--- src/rtl/cuckoo_lookup.sv ---
// Read side of the two-table cuckoo key/value store: looks a key up in both
// tables in parallel, reports hit/miss and optionally clears the matching slots.
module cuckoo_lookup #(
    parameter int KEY_W = 32,
    parameter int VAL_W = 32,
    parameter int IDX_W = 5
) (
    input  logic             clk,
    input  logic             rst,
    // Handshakes: a transfer happens on a rising edge where valid && ready;
    // valid never waits on ready, and the payload is held stable while valid
    // is high and ready is low.
    input  logic             req_valid,
    output logic             req_ready,
    input  logic [KEY_W-1:0] req_key,
    input  logic             req_del,
    output logic             rsp_valid,
    input  logic             rsp_ready,
    output logic             rsp_hit,
    output logic             rsp_tbl,
    output logic [IDX_W-1:0] rsp_idx,
    output logic [VAL_W-1:0] rsp_val,
    output logic             rsp_dup,
    input  logic             ins_busy,
    output logic [IDX_W-1:0] t1_raddr,
    input  logic [KEY_W-1:0] t1_rkey,
    input  logic [VAL_W-1:0] t1_rval,
    input  logic             t1_rocc,
    output logic             t1_clr,
    output logic [IDX_W-1:0] t2_raddr,
    input  logic [KEY_W-1:0] t2_rkey,
    input  logic [VAL_W-1:0] t2_rval,
    input  logic             t2_rocc,
    output logic             t2_clr,
    output logic [1:0]       dbg_state
);

    typedef enum logic [1:0] {
        IDLE = 2'd0,
        RD   = 2'd1,
        CMP  = 2'd2,
        RESP = 2'd3
    } state_t;

    state_t           state;
    state_t           state_nxt;
    logic [KEY_W-1:0] key_q;
    logic             del_q;
    logic             accept;
    logic             m1;
    logic             m2;
    logic [IDX_W-1:0] h1_req;
    logic [IDX_W-1:0] h2_req;

    // Addresses are registered at accept time, so they equal the hashes of the
    // latched key and stay put until the next request is accepted.
    assign h1_req = req_key[IDX_W-1:0];
    assign h2_req = req_key[IDX_W-1:0] ^ req_key[KEY_W-1 -: IDX_W];

    assign m1 = t1_rocc && (t1_rkey == key_q);
    assign m2 = t2_rocc && (t2_rkey == key_q);

    assign dbg_state = state;

    always_comb begin
        state_nxt = state;
        req_ready = 1'b0;
        rsp_valid = 1'b0;
        accept    = 1'b0;
        case (state)
            IDLE: begin
                req_ready = !ins_busy && !rst;
                accept    = req_valid && !ins_busy;
                if (accept) state_nxt = RD;
            end
            RD:   state_nxt = CMP;
            CMP:  state_nxt = RESP;
            RESP: begin
                rsp_valid = 1'b1;
                if (rsp_ready) state_nxt = IDLE;
            end
            default: state_nxt = IDLE;
        endcase
    end

    always_ff @(posedge clk) begin
        if (rst) begin
            state    <= IDLE;
            key_q    <= '0;
            del_q    <= 1'b0;
            t1_raddr <= '0;
            t2_raddr <= '0;
            t1_clr   <= 1'b0;
            t2_clr   <= 1'b0;
            rsp_hit  <= 1'b0;
            rsp_tbl  <= 1'b0;
            rsp_dup  <= 1'b0;
            rsp_idx  <= '0;
            rsp_val  <= '0;
        end else begin
            state <= state_nxt;
            // Clear pulses fire only on the CMP->RESP edge, i.e. together with
            // the first cycle of rsp_valid, and never repeat while RESP waits.
            t1_clr <= (state == CMP) && del_q && m1;
            t2_clr <= (state == CMP) && del_q && m2;
            if (accept) begin
                key_q    <= req_key;
                del_q    <= req_del;
                t1_raddr <= h1_req;
                t2_raddr <= h2_req;
            end
            if (state == CMP) begin
                rsp_hit <= m1 || m2;
                rsp_dup <= m1 && m2;
                rsp_tbl <= !m1 && m2;
                rsp_idx <= m1 ? t1_raddr : t2_raddr;
                rsp_val <= m1 ? t1_rval : (m2 ? t2_rval : '0);
            end
        end
    end

endmodule

--- config.mk ---
export PLATFORM = ihp-sg13g2
export DESIGN_NAME = cuckoo_lookup
export DESIGN_NICKNAME = d
export VERILOG_FILES = /design/src/rtl/cuckoo_lookup.sv
export SDC_FILE = /design/constraint.sdc
export NUM_CORES = 1
export LEC_CHECK = 0
export ABC_CLOCK_PERIOD_IN_PS = 2000
export BUFFER_PORTS_ARGS = -buffer_cell sg13g2_buf_1
export CAP_MARGIN = 25
export CORE_AREA = 18 18 132 164
export CTS_CLUSTER_DIAMETER = 40
export CTS_CLUSTER_SIZE = 6
export DETAILED_ROUTE_END_ITERATION = 12
export DIE_AREA = 0 0 150 182
export PLACE_DENSITY = 0.86
export SYNTH_ARGS = -nofsm -noshare
export SYNTH_HDL_FRONTEND = slang
export SYNTH_SLANG_ARGS = --single-unit
export TNS_END_PERCENT = 1
--- constraint.sdc ---
create_clock -name clk -period 2 [get_ports clk]
set_input_delay 0.2 -clock clk [delete_from_list [all_inputs] [get_ports clk]]
set_output_delay 0.2 -clock clk [all_outputs]
set_load 0.02 [all_outputs]
Word-level counts from Yosys, hierarchy flattened:

Index checks and enable logic that the tools add are counted.
Widths: inputs -> output; s select.

* register bits after elaboration: 87
* input port bits: 168
* output and inout bits: 56
* logic and storage cells: 44

* eq/ne operators: 7
* mux-type cells: 9
* bitwise gates (word level): 1
* reduce and logical (&&, ||, !) cells: 15

Operator list (count)
* $eq 32x32->1: 2
* $mux 32: 2
* $logic_and 1x1->1: 9
* $pmux 2 s4: 1
* $mux 5: 1
* $xor 5x5->5: 1
* $eq 2x2->1 const B: 2
* $mux 2: 2
* $ne 2x2->1 const B: 2
* $logic_not 1->1: 3
* $mux 1: 3
* $eq 2x1->1 const B: 1
* $logic_not 2->1: 1
* $reduce_and 2->1: 1
* $logic_or 1x1->1: 1

Longest topological paths before layout:

Gate-level depths: netlist of the first run.

* word-level depth: 4
* gate-level depth with buffers: 9
* gate-level depth less buffers: 6

Least setup slack after synthesis of the first run:

OpenSTA, ideal clock, no wires.

* path kind: reg2reg
* start: register key_q[31]
* end: register rsp_idx[1]
* library setup time: 0.122 ns
* arrival time: 1.211 ns
* data required time: 1.878 ns
* slack: 0.667 ns
* stages on the path, launching flop included: 7
* path buffers: 0
* clock period less this slack: 1.333 ns
* path through: dfrbpq_1 xor2_1 nor4_1 nand3_1 nor4_2 mux2_1 a21oi_2

* word-level cells in the longest chain between the ends: 3

Ends and longest elaborated chain
* from (decl): line 47 `logic [KEY_W-1:0] key_q;`
* from (signal assigned): line 107 `key_q <= req_key;`
* $eq 32x32->1: line 60 `assign m1 = t1_rocc && (t1_rkey == key_q);`
* $logic_and 1x1->1: line 60
* $mux 5: line 116 `rsp_idx <= m1 ? t1_raddr : t2_raddr;`
* to (signal assigned): line 116
* to (decl): line 21 `output logic [IDX_W-1:0] rsp_idx,`

No other way between the ends.
A chain may end at the register's enable or synchronous reset.

==> results.md, run 1 <==
* Status: finished with violations
* Failing checks: fanout limit
* CP max stage delay at about 380 ps
* Total grt overflow at 0
* Starting Density at 0.5165
* FF-to-FF path depth at 7
* Final setup vio count at 0
* CP endpoint kind: register
* Largest net degree at the start of global routing at 17
* Slew Limit Fails at 0
* Final Skew at around 7.5 ps
* YS warnings at 1
* RSZ-0062 raised after global routing: false
* # port buffers at between 200 and 250
* Reg2reg start: t1_raddr[1]
* CP Class: register to register
* Fin. Hold Viols at 0
* R2r endpoint: rsp_val[11]
* Die Span Y at 182 um
* Area growth syn-to-layout at 36.52%
* Min cycle time layout at between 1500 and 2000 ps
* Worst path depth at 7
* Well Taps at 0
* Clock power frac at 0.396
* Yosys top cell area share at 0.4760
* Synth Area per Inst at approximately 16 um^2
* Critical path startpoint category: register
* Max IR drop VDD at between 8 and 9 mV
* Clock root buffer: buf_8
* Worst hold path class: input pin to register
* Vias in the first global route at 5,010
* Register bit count reported by yosys at just over 80
* Total Wirelength at 23,000 um
* Biggest area consumer among synthesized cells: dfrbpq_1
* CP arrival at around 1900 ps
* Most frequent cells after synthesis: nand2_1, dfrbpq_1, xor2_1
* Synthesized area at about 8400 um^2
* Max H-tree Level at 4
* Most numerous cell in the Yosys netlist: nand2_1
* Sequential share of power at 0.523
* Clock Latency Late Sink at a little under 300 ps
* Worst hold margin at between 70 and 80 ps
* Routed wl Metal4 at approximately 1200 um
* Vias per cell at between 5 and 6
* Synth Instances at between 500 and 600
* CTS clk-pin slew, worst paths at around 30 ps
* CORE AREA at around 16,000 um^2
* Max Cap Viol at 0
* Initial antenna violation count at 0
* WL per Instance at roughly 26 um
* Via count at 4,806
* CP max FO at 8
* Pins over their fanout limit at 1
* Die Width at around 150 um
* P_leak at around 370 nW
* DRT Pass-1 Iters at 4
* HP Start: t2_rval[23]
* Metal3 routed WL at about 10,000 um
* Ant diodes at 0
* CTS Sinks at 82
* Final TNS setup at 0 ps
* Uppermost layer routed: Metal5
* Comb power frac at 0.081
* Critical path's top delay family: simple AND/OR/NAND/NOR gates
* FP Rows at 38
* Die area at approximately 27,000 um^2
* F_max at 582.1 MHz
* # nets final at about 1,000
* CTS Buffer Depth at 2
* Fraction of layout cells with a size suffix above 1 at 0.03829
* IO Pins at 224
* Switching Share at 0.1771
* Worst Path Required at 2160 ps
* Remaining routing DRC violations at 0
* Crit-path slowest cell: nor3_2
* Fill cell count at between 700 and 800
* Post-CTS Setup Bufs at 0
* Final HPWL DP at 19,600 um
* Switching power at around 790 uW
* CP startpoint: t1_raddr[1]
* RePlAce Congestion at 0.6243
* Detail Route Antenna Nets at 0
* Ranking of synthesized cells by area: dfrbpq_1, nand2_1, xor2_1, a22oi_1, o21ai_1
* Worst Path Buf+Inv at 1
* Synth cell types at 30
* Post-CTS sizing at 0
* Most used DFF post-synth: dfrbpq_1
* Slew HR at 0.8331
* End of the worst hold path: rsp_val[23]
* Inserted Clock Buffers at 17
* Power Density at around 390 nW/um^2
* Drt initial violations at 294
* Pint at between 3 and 4 mW
* Least-Margin Pin Slew at roughly 420 ps
* GRT Total Usage at 0.1144
* Crit share post-route at 0.8590
* Register area share after synthesis at 0.4760
* First-pass GRT wire length at 34,830 um
* R2R Setup Slk at roughly 280 ps
* Wl on Metal2 at ~12,000 um
* CTS tree: done
* Cts hold-fix bufs at 0
* Hold depth at 3
* Critical-path cell list: xor2_1 -> nor4_2 -> nand4_1 -> nor3_2 -> buf_4 -> a22oi_1 -> o21ai_1
## metrics by stage
step           cells  utilization  power (mW)  instance area [um^2]  setup slack [ps]
2_1_floorplan    624            -       2.536                  9028             666.9
3_3_place_gp     857       0.6547       2.683                 10700             292.3
3_5_place_dp     857       0.6547       2.697                 10700             250.5
4_1_cts          888       0.7052       4.472                 11520             259.7
5_1_grt          888       0.7052       4.588                 11520             124.0
6_report         888       0.7052       4.445                 11520             282.1
## worst max path at each step
stage / end
CTS: rsp_val[11]
floorplan: rsp_idx[1]
global placement: rsp_val[10]
global route: rsp_val[9]
detailed placement: rsp_val[9]
finish: rsp_val[11]
## layout make-up
| type | count | area [um^2] | area share |
|---|---|---|---|
| flip-flops and latches | 82 | 4017 | 0.3486 |
| clock inverters | 14 | 76.20 | 0.006613 |
| inverters | 26 | 141.5 | 0.01228 |
| multi-input cells | 395 | 3928 | 0.3409 |
| clock buffers | 17 | 749.3 | 0.06503 |
| repair buffers | 272 | 2016 | 0.1749 |
| tie cells | 82 | 595.1 | 0.05165 |
## metal layers
| layer | global-route usage | vias up |
|---|---|---|
| Metal2 | 0.2876 | 2151 |
| Metal1 | - | 2483 |
| Metal3 | 0.1735 | 169 |
| Metal5 | 0 | - |
| Metal4 | 0.007518 | 3 |
## cells by family after synthesis
family	share of synthesized area
muxes	0.01075
other	0.0008600
xor gates and xnor gates	0.08600
AOI/OAI and AO/OA	0.1417
buffers and inverters	0.05783
DFF	0.4760
and+or+nand+nor	0.2268
## power by group through the flow
stage	clock [mW]	combinational, mW	sequential (mW)
floorplan	0	0.195	2.34
global placement	0	0.340	2.34
detailed placement	0	0.353	2.34
CTS	1.79	0.355	2.32
global route	1.86	0.400	2.33
finish	1.76	0.360	2.32
## cell usage in the layout (no fill, tap or decap)
master,count
a22oi_1,35
xor2_1,43
nor3_1,9
buf_1,268
dfrbpq_1,82
or3_1,1
nand2b_1,1
and3_1,4
inv_1,40
nor4_2,5
xnor2_1,7
nand2_2,2
buf_16,16
a21oi_1,34
o21ai_1,40
nand4_1,5
a21oi_2,5
nor4_1,10
buf_8,3
nor2_1,15
nand2_1,104
nand3_1,5
nor3_2,1
tiehi,82
buf_4,1
mux2_1,5
a221oi_1,5
nor2b_1,24
or4_1,1
buf_2,1
and2_1,34
## worst reg2reg max path, stage delays in order, from the launching register on
cell      delay (ps)
dfrbpq_1         290
xor2_1           130
nor4_2           220
nand4_1          200
nor3_2           380
buf_4            240
a22oi_1           70
o21ai_1           60
## flip-flops by register name, indices dropped and copies added, names as in the netlist
name       flops
t1_clr         1
t2_raddr       5
rsp_idx        5
dbg_state      2
t2_clr         1
key_q         28
rsp_dup        1
rsp_val       32
rsp_hit        1
t1_raddr       4
del_q          1
rsp_tbl        1
No activity file was read; power rests on OpenSTA's default activity.
==> inputs of run 2 (changes only) <==
Settings changed: ABC_CLOCK_PERIOD_IN_PS 2000 to 2050, CORE_AREA 18 18 132 164 to 18 18 136 168, DIE_AREA 0 0 150 182 to 0 0 154 186, PLACE_DENSITY 0.86 to 0.81, REMOVE_ABC_BUFFERS set to 1.
Clock period 2 ns to 2.05 ns, I/O delays scaled along.
==> results.md, run 2 (synthesized netlist as in run 1, its figures left out) <==
* Starting Density at 0.4869 (was 0.5165)
* Final Skew at 5.779 ps (was 7.506 ps)
* FP Rows at 39 (was 38)
* Sequential cell area at 4017 um^2 (unchanged)
* Via count at 4,829 (was 4,806)
* CTS Buffer Depth at 2 (unchanged)
* Inserted Clock Buffers at 17 (unchanged)
* R2R Setup Slk at 340 ps (was 280 ps)
* Die Width at 154 um (was 150 um)
* Ant diodes at 0 (unchanged)
* DRT Pass-1 Iters at 4 (unchanged)
* Cts hold-fix bufs at 0 (unchanged)
* Critical path startpoint category: register (unchanged)
* Vias per cell at 5.408 (was 5.412)
* Fin. Hold Viols at 0 (unchanged)
* First-pass GRT wire length at 34,910 um (was 34,830 um)
* # nets final at 1,049 (was 1,044)
* Critical Path End: rsp_val[0] (was rsp_val[11])
* Slew HR at 0.8567 (was 0.8331)
* Min cycle time layout at 1714 ps (was 1718 ps)
* # port buffers at 223 (unchanged)
* Reg2reg start: key_q[11] (was t1_raddr[1])
* IO Pins at 224 (unchanged)
* Worst Path Required at 2210 ps (was 2160 ps)
* Placed inst area at 10,720 um^2 (was 10,700 um^2)
* Final setup vio count at 0 (unchanged)
* CP endpoint kind: register (unchanged)
* Fill cell count at 871 (was 769)
* Fraction of layout cells with a size suffix above 1 at 0.03695 (was 0.03829)
* Max Cap Viol at 0 (unchanged)
* P_leak at 426.3 nW (was 369.6 nW)
* Crit share post-route at 0.8361 (was 0.8590)
* Slew Limit Fails at 0 (unchanged)
* GRT Total Usage at 0.1099 (was 0.1144)
* Area of the multi-input gates at 3928 um^2 (unchanged)
* Die area at 28,640 um^2 (was 27,300 um^2)
* WL per Instance at 25.82 um (was 25.90 um)
* Max H-tree Level at 4 (unchanged)
* CTS Sinks at 82 (unchanged)
* Clock Latency Late Sink at 290 ps (about the same)
* CP arrival at 1870 ps (about the same)
* RSZ-0062 raised after global routing: false (unchanged)
* CTS clk-pin slew, worst paths at 30 ps (about the same)
* Final HPWL DP at 19,930 um (was 19,600 um)
* Post-CTS Setup Bufs at 0 (unchanged)
* Metal3 routed WL at 10,690 um (was 10,150 um)
* CTS tree: done (unchanged)
* Power Density at 375.9 nW/um^2 (was 385.8 nW/um^2)
* Pins over their fanout limit at 1 (unchanged)
* Non-Filler Cell Area, Final at 11,540 um^2 (was 11,520 um^2)
* Total Wirelength at 23,060 um (was 23,000 um)
* Tot Pwr at 4.339 mW (was 4.445 mW)
* Drt initial violations at 294 (unchanged)
* Initial antenna violation count at 0 (unchanged)
* FF-to-FF path depth at 8 (was 7)
* Status: finished with violations (unchanged)
* Die Span Y at 186 um (was 182 um)
* Worst hold path class: input pin to register (unchanged)
* CP Class: register to register (unchanged)
* Total grt overflow at 0 (unchanged)
* Max reg flops at 32 (unchanged)
* Final TNS setup at 0 ps (unchanged)
* Remaining routing DRC violations at 0 (unchanged)
* Largest register by flop count: rsp_val (unchanged)
* Worst hold margin at 79.21 ps (was 71.81 ps)
* CP startpoint: key_q[11] (was t1_raddr[1])
* Vias in the first global route at 4,967 (was 5,010)
* Most common cell after layout, fill and taps aside: buf_1 (unchanged)
* Largest net degree at the start of global routing at 17 (unchanged)
* Post-CTS sizing at 0 (unchanged)
* Detail Route Antenna Nets at 0 (unchanged)
* Routed wl Metal4 at 676 um (was 1233 um)
* CP max FO at 8 (unchanged)
* Largest regs: rsp_val (32), key_q (28) (unchanged)
* Area growth syn-to-layout at 36.76% (was 36.52%)
* Clock root buffer: buf_8 (unchanged)
* Commonest non-fill, non-tap cells in the layout: buf_1, nand2_1, dfrbpq_1, tiehi, xor2_1 (unchanged)
* Failing checks: fanout limit (unchanged)
* CORE AREA at 17,340 um^2 (was 16,340 um^2)
* RePlAce Congestion at 0.6096 (was 0.6243)
* Max IR drop VDD at 8.102 mV (was 8.656 mV)
* Wl on Metal2 at 11,690 um (was 11,600 um)
* F_max at 583.4 MHz (was 582.1 MHz)
* Least-Margin Pin Slew at 359.2 ps (was 418.5 ps)
* Well Taps at 0 (unchanged)
* R2r endpoint: rsp_val[0] (was rsp_val[11])
## run 2: power breakdown
group          total, mW  internal [mW]  switching [mW]
registers           2.27           2.23          0.0377
logic              0.351          0.151           0.200
clock network       1.72           1.19           0.531
total               4.34           3.57           0.769
## run 2: layer usage
layer	vias to the layer above	share of wire	track usage
Metal4	2	0.029	0.0009782
Metal3	143	0.46	0.1736
Metal2	2185	0.51	0.2784
Metal1	2499	-	-
Metal5	-	0.00030	0
## run 2: through the flow
step / std cells / util / setup WS [ps]
CTS: 893 / 0.6658 / 243.9
floorplan: 585 / - / 182.7
detailed placement: 862 / 0.6182 / 220.5
global placement: 862 / 0.6182 / 273.8
finish: 893 / 0.6658 / 335.9
global route: 893 / 0.6658 / 102.6
## run 2: layout make-up
type / instances / area share
clock buffers: 17 / 0.06492
tie cells: 82 / 0.05156
flip-flops and latches: 82 / 0.3480
inverters: 26 / 0.01226
repair buffers: 277 / 0.1764
clock inverters: 14 / 0.006602
multi-input cells: 395 / 0.3403
## run 2: worst min-delay path by stage
| stage | start | end | slack (ps) | cells after the start |
|---|---|---|---|---|
| after floorplan | rst | del_q | 260 | 1 |
| after global placement | rsp_tbl | rsp_tbl | 270 | 2 |
| after detailed placement | rsp_tbl | rsp_tbl | 280 | 2 |
| after CTS | t2_rval[6] | rsp_val[6] | 60 | 3 |
| after global routing | t2_rval[22] | rsp_val[22] | 60 | 3 |
| final | req_del | del_q | 80 | 3 |
## run 2: worst max-delay path, stage by stage (launching register included)
cell	delay, ps
dfrbpq_1	230
xor2_1	120
nor4_1	260
nand3_1	160
nor4_2	220
nand2_2	170
buf_2	140
buf_1	150
o21ai_1	120
==> inputs of run 3 (changes only) <==
Settings changed: ABC_AREA set to 1, ABC_CLOCK_PERIOD_IN_PS 2050 to 1500, CORE_AREA 18 18 136 168 to 18 18 156 194, DIE_AREA 0 0 154 186 to 0 0 174 212, PLACE_DENSITY 0.81 to 0.79.
Clock period 2.05 ns to 1.5 ns, I/O delays scaled along.
==> results.md, run 3 <==
* Status: finished with violations (unchanged)
* Failing checks: fanout limit (unchanged)
* Fin cells at 1,338 (was 893)
* Largest net degree at the start of global routing at 17 (unchanged)
* Clock Latency Late Sink at 300 ps (was 290 ps)
* Critical-path cell list: xnor2_1 -> buf_1 -> nand2_1 -> nor2_1 -> nand2_1 -> nor2_1 -> nand3_1 -> buf_4 -> nand3_1 -> nor2b_2 -> nor2_2 (was xor2_1 -> nor4_1 -> nand3_1 -> nor4_2 -> nand2_2 -> buf_2 -> buf_1 -> o21ai_1)
* Die area at 36,890 um^2 (was 28,640 um^2)
* Max Cap Viol at 0 (unchanged)
* # nets final at 1,494 (was 1,049)
* Least-Margin Pin Slew at 227.0 ps (was 359.2 ps)
* R2r endpoint: rsp_val[31] (was rsp_val[0])
* Post-layout utilization of the core at 0.6203 (was 0.6658)
* CP arrival at 1620 ps (was 1870 ps)
* Sequential share of power at 0.494 (was 0.523)
* Metal3 routed WL at 13,740 um (was 10,690 um)
* Slew Limit Fails at 0 (unchanged)
* Die Width at 174 um (was 154 um)
* Synth Area per Inst at 11.78 um^2 (was 15.54 um^2)
* Pins over their fanout limit at 1 (unchanged)
* Switching Share at 0.2092 (was 0.1772)
* Register bit count reported by yosys at 82 (unchanged)
* Tot Pwr at 6.325 mW (was 4.339 mW)
* Min cycle time layout at 1439 ps (was 1714 ps)
* Cts hold-fix bufs at 0 (unchanged)
* FP Rows at 46 (was 39)
* Yosys top cell area share at 0.3500 (was 0.4760)
* Pint at 5.001 mW (was 3.570 mW)
* CP Class: register to register (unchanged)
* CP max stage delay at 220 ps (was 260 ps)
* Final HPWL DP at 26,700 um (was 19,930 um)
* Wl on Metal2 at 15,950 um (was 11,690 um)
* FF-to-FF path depth at 11 (was 8)
* R2R Setup Slk at 60 ps (was 340 ps)
* Reg2reg start: t1_raddr[0] (was key_q[11])
* Worst hold margin at 40.31 ps (was 79.21 ps)
* First-pass GRT wire length at 47,150 um (was 34,910 um)
* Clock power frac at 0.382 (was 0.396)
* Remaining routing DRC violations at 0 (unchanged)
* Area growth syn-to-layout at 29.45% (was 36.76%)
* Total Wirelength at 31,940 um (was 23,060 um)
* Synth cell types at 29 (was 30)
* Most used DFF post-synth: dfrbpq_1 (unchanged)
* Crit-path slowest cell: dfrbpq_2 (was nor4_1)
* Starting Density at 0.4792 (was 0.4869)
* Switching power at 1.323 mW (was 768.7 uW)
* Ranking of synthesized cells by area: dfrbpq_1, nand2_1, nor2_1, nand3_1, nor2b_1 (was dfrbpq_1, nand2_1, xor2_1, a22oi_1, o21ai_1)
* DRT Pass-1 Iters at 5 (was 4)
* Largest register by flop count: rsp_val (unchanged)
* IO Pins at 224 (unchanged)
* Die Span Y at 212 um (was 186 um)
* RSZ-0062 raised after global routing: true (was false)
* Slew HR at 0.9095 (was 0.8567)
* Via count at 7,066 (was 4,829)
* CTS Buffer Depth at 2 (unchanged)
* RePlAce Congestion at 0.5937 (was 0.6096)
* # port buffers at 223 (unchanged)
* Detail Route Antenna Nets at 0 (unchanged)
* Critical path startpoint category: register (unchanged)
* WL per Instance at 23.87 um (was 25.82 um)
* Initial antenna violation count at 0 (unchanged)
* Final TNS setup at 0 ps (unchanged)
* Final setup vio count at 0 (unchanged)
* Well Taps at 0 (unchanged)
* Vias in the first global route at 6,845 (was 4,967)
* Critical Path End: rsp_val[31] (was rsp_val[0])
* Worst hold path class: input pin to register (unchanged)
* CTS Sinks at 82 (unchanged)
* Max H-tree Level at 4 (unchanged)
* Crit share post-route at 0.9597 (was 0.8361)
* Synth Instances at 974 (was 543)
* P_leak at 629.6 nW (was 426.3 nW)
* Ant diodes at 0 (unchanged)
* Commonest non-fill, non-tap cells in the layout: buf_1, nand2_1, nor2_1, inv_1, tiehi (was buf_1, nand2_1, dfrbpq_1, tiehi, xor2_1)
* Max reg flops at 32 (unchanged)
* Most frequent cells after synthesis: nand2_1, nor2_1, inv_1 (was nand2_1, dfrbpq_1, xor2_1)
* Fraction of layout cells with a size suffix above 1 at 0.1143 (was 0.03695)
* F_max at 694.7 MHz (was 583.4 MHz)
* Most common cell after layout, fill and taps aside: buf_1 (unchanged)
* Clock root buffer: buf_8 (unchanged)
* Vias per cell at 5.281 (was 5.408)
* CP max FO at 8 (unchanged)
* Synthesized area at 11,480 um^2 (was 8441 um^2)
* Total grt overflow at 0 (unchanged)
* Inserted Clock Buffers at 17 (unchanged)
* Most numerous cell in the Yosys netlist: nand2_1 (unchanged)
* Largest regs: rsp_val (32), key_q (28) (unchanged)
* Final Skew at 4.342 ps (was 5.779 ps)
* Power Density at 425.7 nW/um^2 (was 375.9 nW/um^2)
* Register area share after synthesis at 0.3500 (was 0.4760)
* CP startpoint: t1_raddr[0] (was key_q[11])
* Dpl cells at 1,294 (was 862)
* Comb power frac at 0.124 (was 0.081)
* Drt initial violations at 490 (was 294)
* YS warnings at 1 (unchanged)
* Fin. Hold Viols at 0 (unchanged)
* GRT Total Usage at 0.1143 (was 0.1099)
* Biggest area consumer among synthesized cells: dfrbpq_1 (unchanged)
* CTS clk-pin slew, worst paths at 30 ps (about the same)
* Worst Path Required at 1680 ps (was 2210 ps)
* Max IR drop VDD at 19.61 mV (was 8.102 mV)
* CP endpoint kind: register (unchanged)
* CORE AREA at 23,950 um^2 (was 17,340 um^2)
* Routed wl Metal4 at 2248 um (was 676 um)
* CTS tree: done (unchanged)
-- run 3: changes by cell type after synthesis, sizes merged, moves of 5 or more --
cell | before | now
xnor2 | 7 | 22
nand2b | 1 | 9
and2 | 34 | 1
mux2 | 5 | 0
a22oi | 35 | 2
inv | 26 | 110
nor2b | 24 | 75
xor2 | 43 | 8
a21oi | 39 | 50
buf | 39 | 53
nand2 | 106 | 238
nor2 | 15 | 186
nand3 | 5 | 71
nor4 | 15 | 2
-- run 3: worst max-delay path: cells and delay by family (launching register included) --
family	cells	cell delay, ps
and+or+nand+nor	8	650
buffers and inverters	2	290
DFF	1	220
xor gates and xnor gates	1	170
-- run 3: area by class of cell --
type | instances | area, um^2
Clock inverter | 14 | 76.20
Clock buffer | 17 | 749.3
Sequential cell | 82 | 4061
Multi-Input combinational cell | 728 | 6325
Tie cell | 82 | 595.1
Fill cell | 1384 | 9096
Inverter | 110 | 640.5
Timing Repair Buffer | 305 | 2411
-- run 3: worst min path at each step --
stage	from	end	slack [ps]	cells after the start
4_1_cts	req_key[4]	t2_raddr[4]	40	2
5_1_grt	req_key[0]	t2_raddr[0]	30	2
2_1_floorplan	rst	key_q[27]	200	1
3_3_place_gp	del_q	del_q	280	2
6_report	req_key[0]	t2_raddr[0]	40	2
3_5_place_dp	del_q	del_q	290	2
-- run 3: cells by family (layout without fill, tap and decap cells) --
kind of cell,Yosys count,count (layout),synth area share
DFF,82,82,0.3500
buffers and inverters,163,446,0.1089
AOI/OAI and AO/OA,95,95,0.07824
xor gates and xnor gates,30,30,0.03794
and+or+nand+nor,603,603,0.4243
other,1,82,0.0006323
-- run 3: power by group through the flow --
stage	Clock, mW	Combinational, mW	Sequential, mW
finish	2.42	0.782	3.13
detailed placement	0	0.736	3.14
CTS	2.45	0.741	3.11
floorplan	0	0.424	3.13
global route	2.53	0.872	3.13
global placement	0	0.726	3.13
-- run 3: per-layer routing --
metal   share of wire  global-route usage  vias to the layer above
Metal1              -                   -                     3702
Metal5        0.00016                   0                        -
Metal4          0.070            0.004431                        4
Metal3           0.43              0.1733                      298
Metal2           0.50              0.2949                     3062
-- run 3: what timing repair did --
action | CTS | global route
endpoints found under the setup margin | 1 | 39
setup buffers | 0 | 13
pin swaps | 0 | 22
resized for setup | 1 | 73
-- run 3: stage by stage --
stage                     setup slack (ps)  instance area [um^2]
after CTS                            19.52                 14540
final                                60.51                 14860
after floorplan                      -1346                 11430
after detailed placement            -9.103                 13710
after global routing                -43.92                 14860
after global placement               11.55                 13710
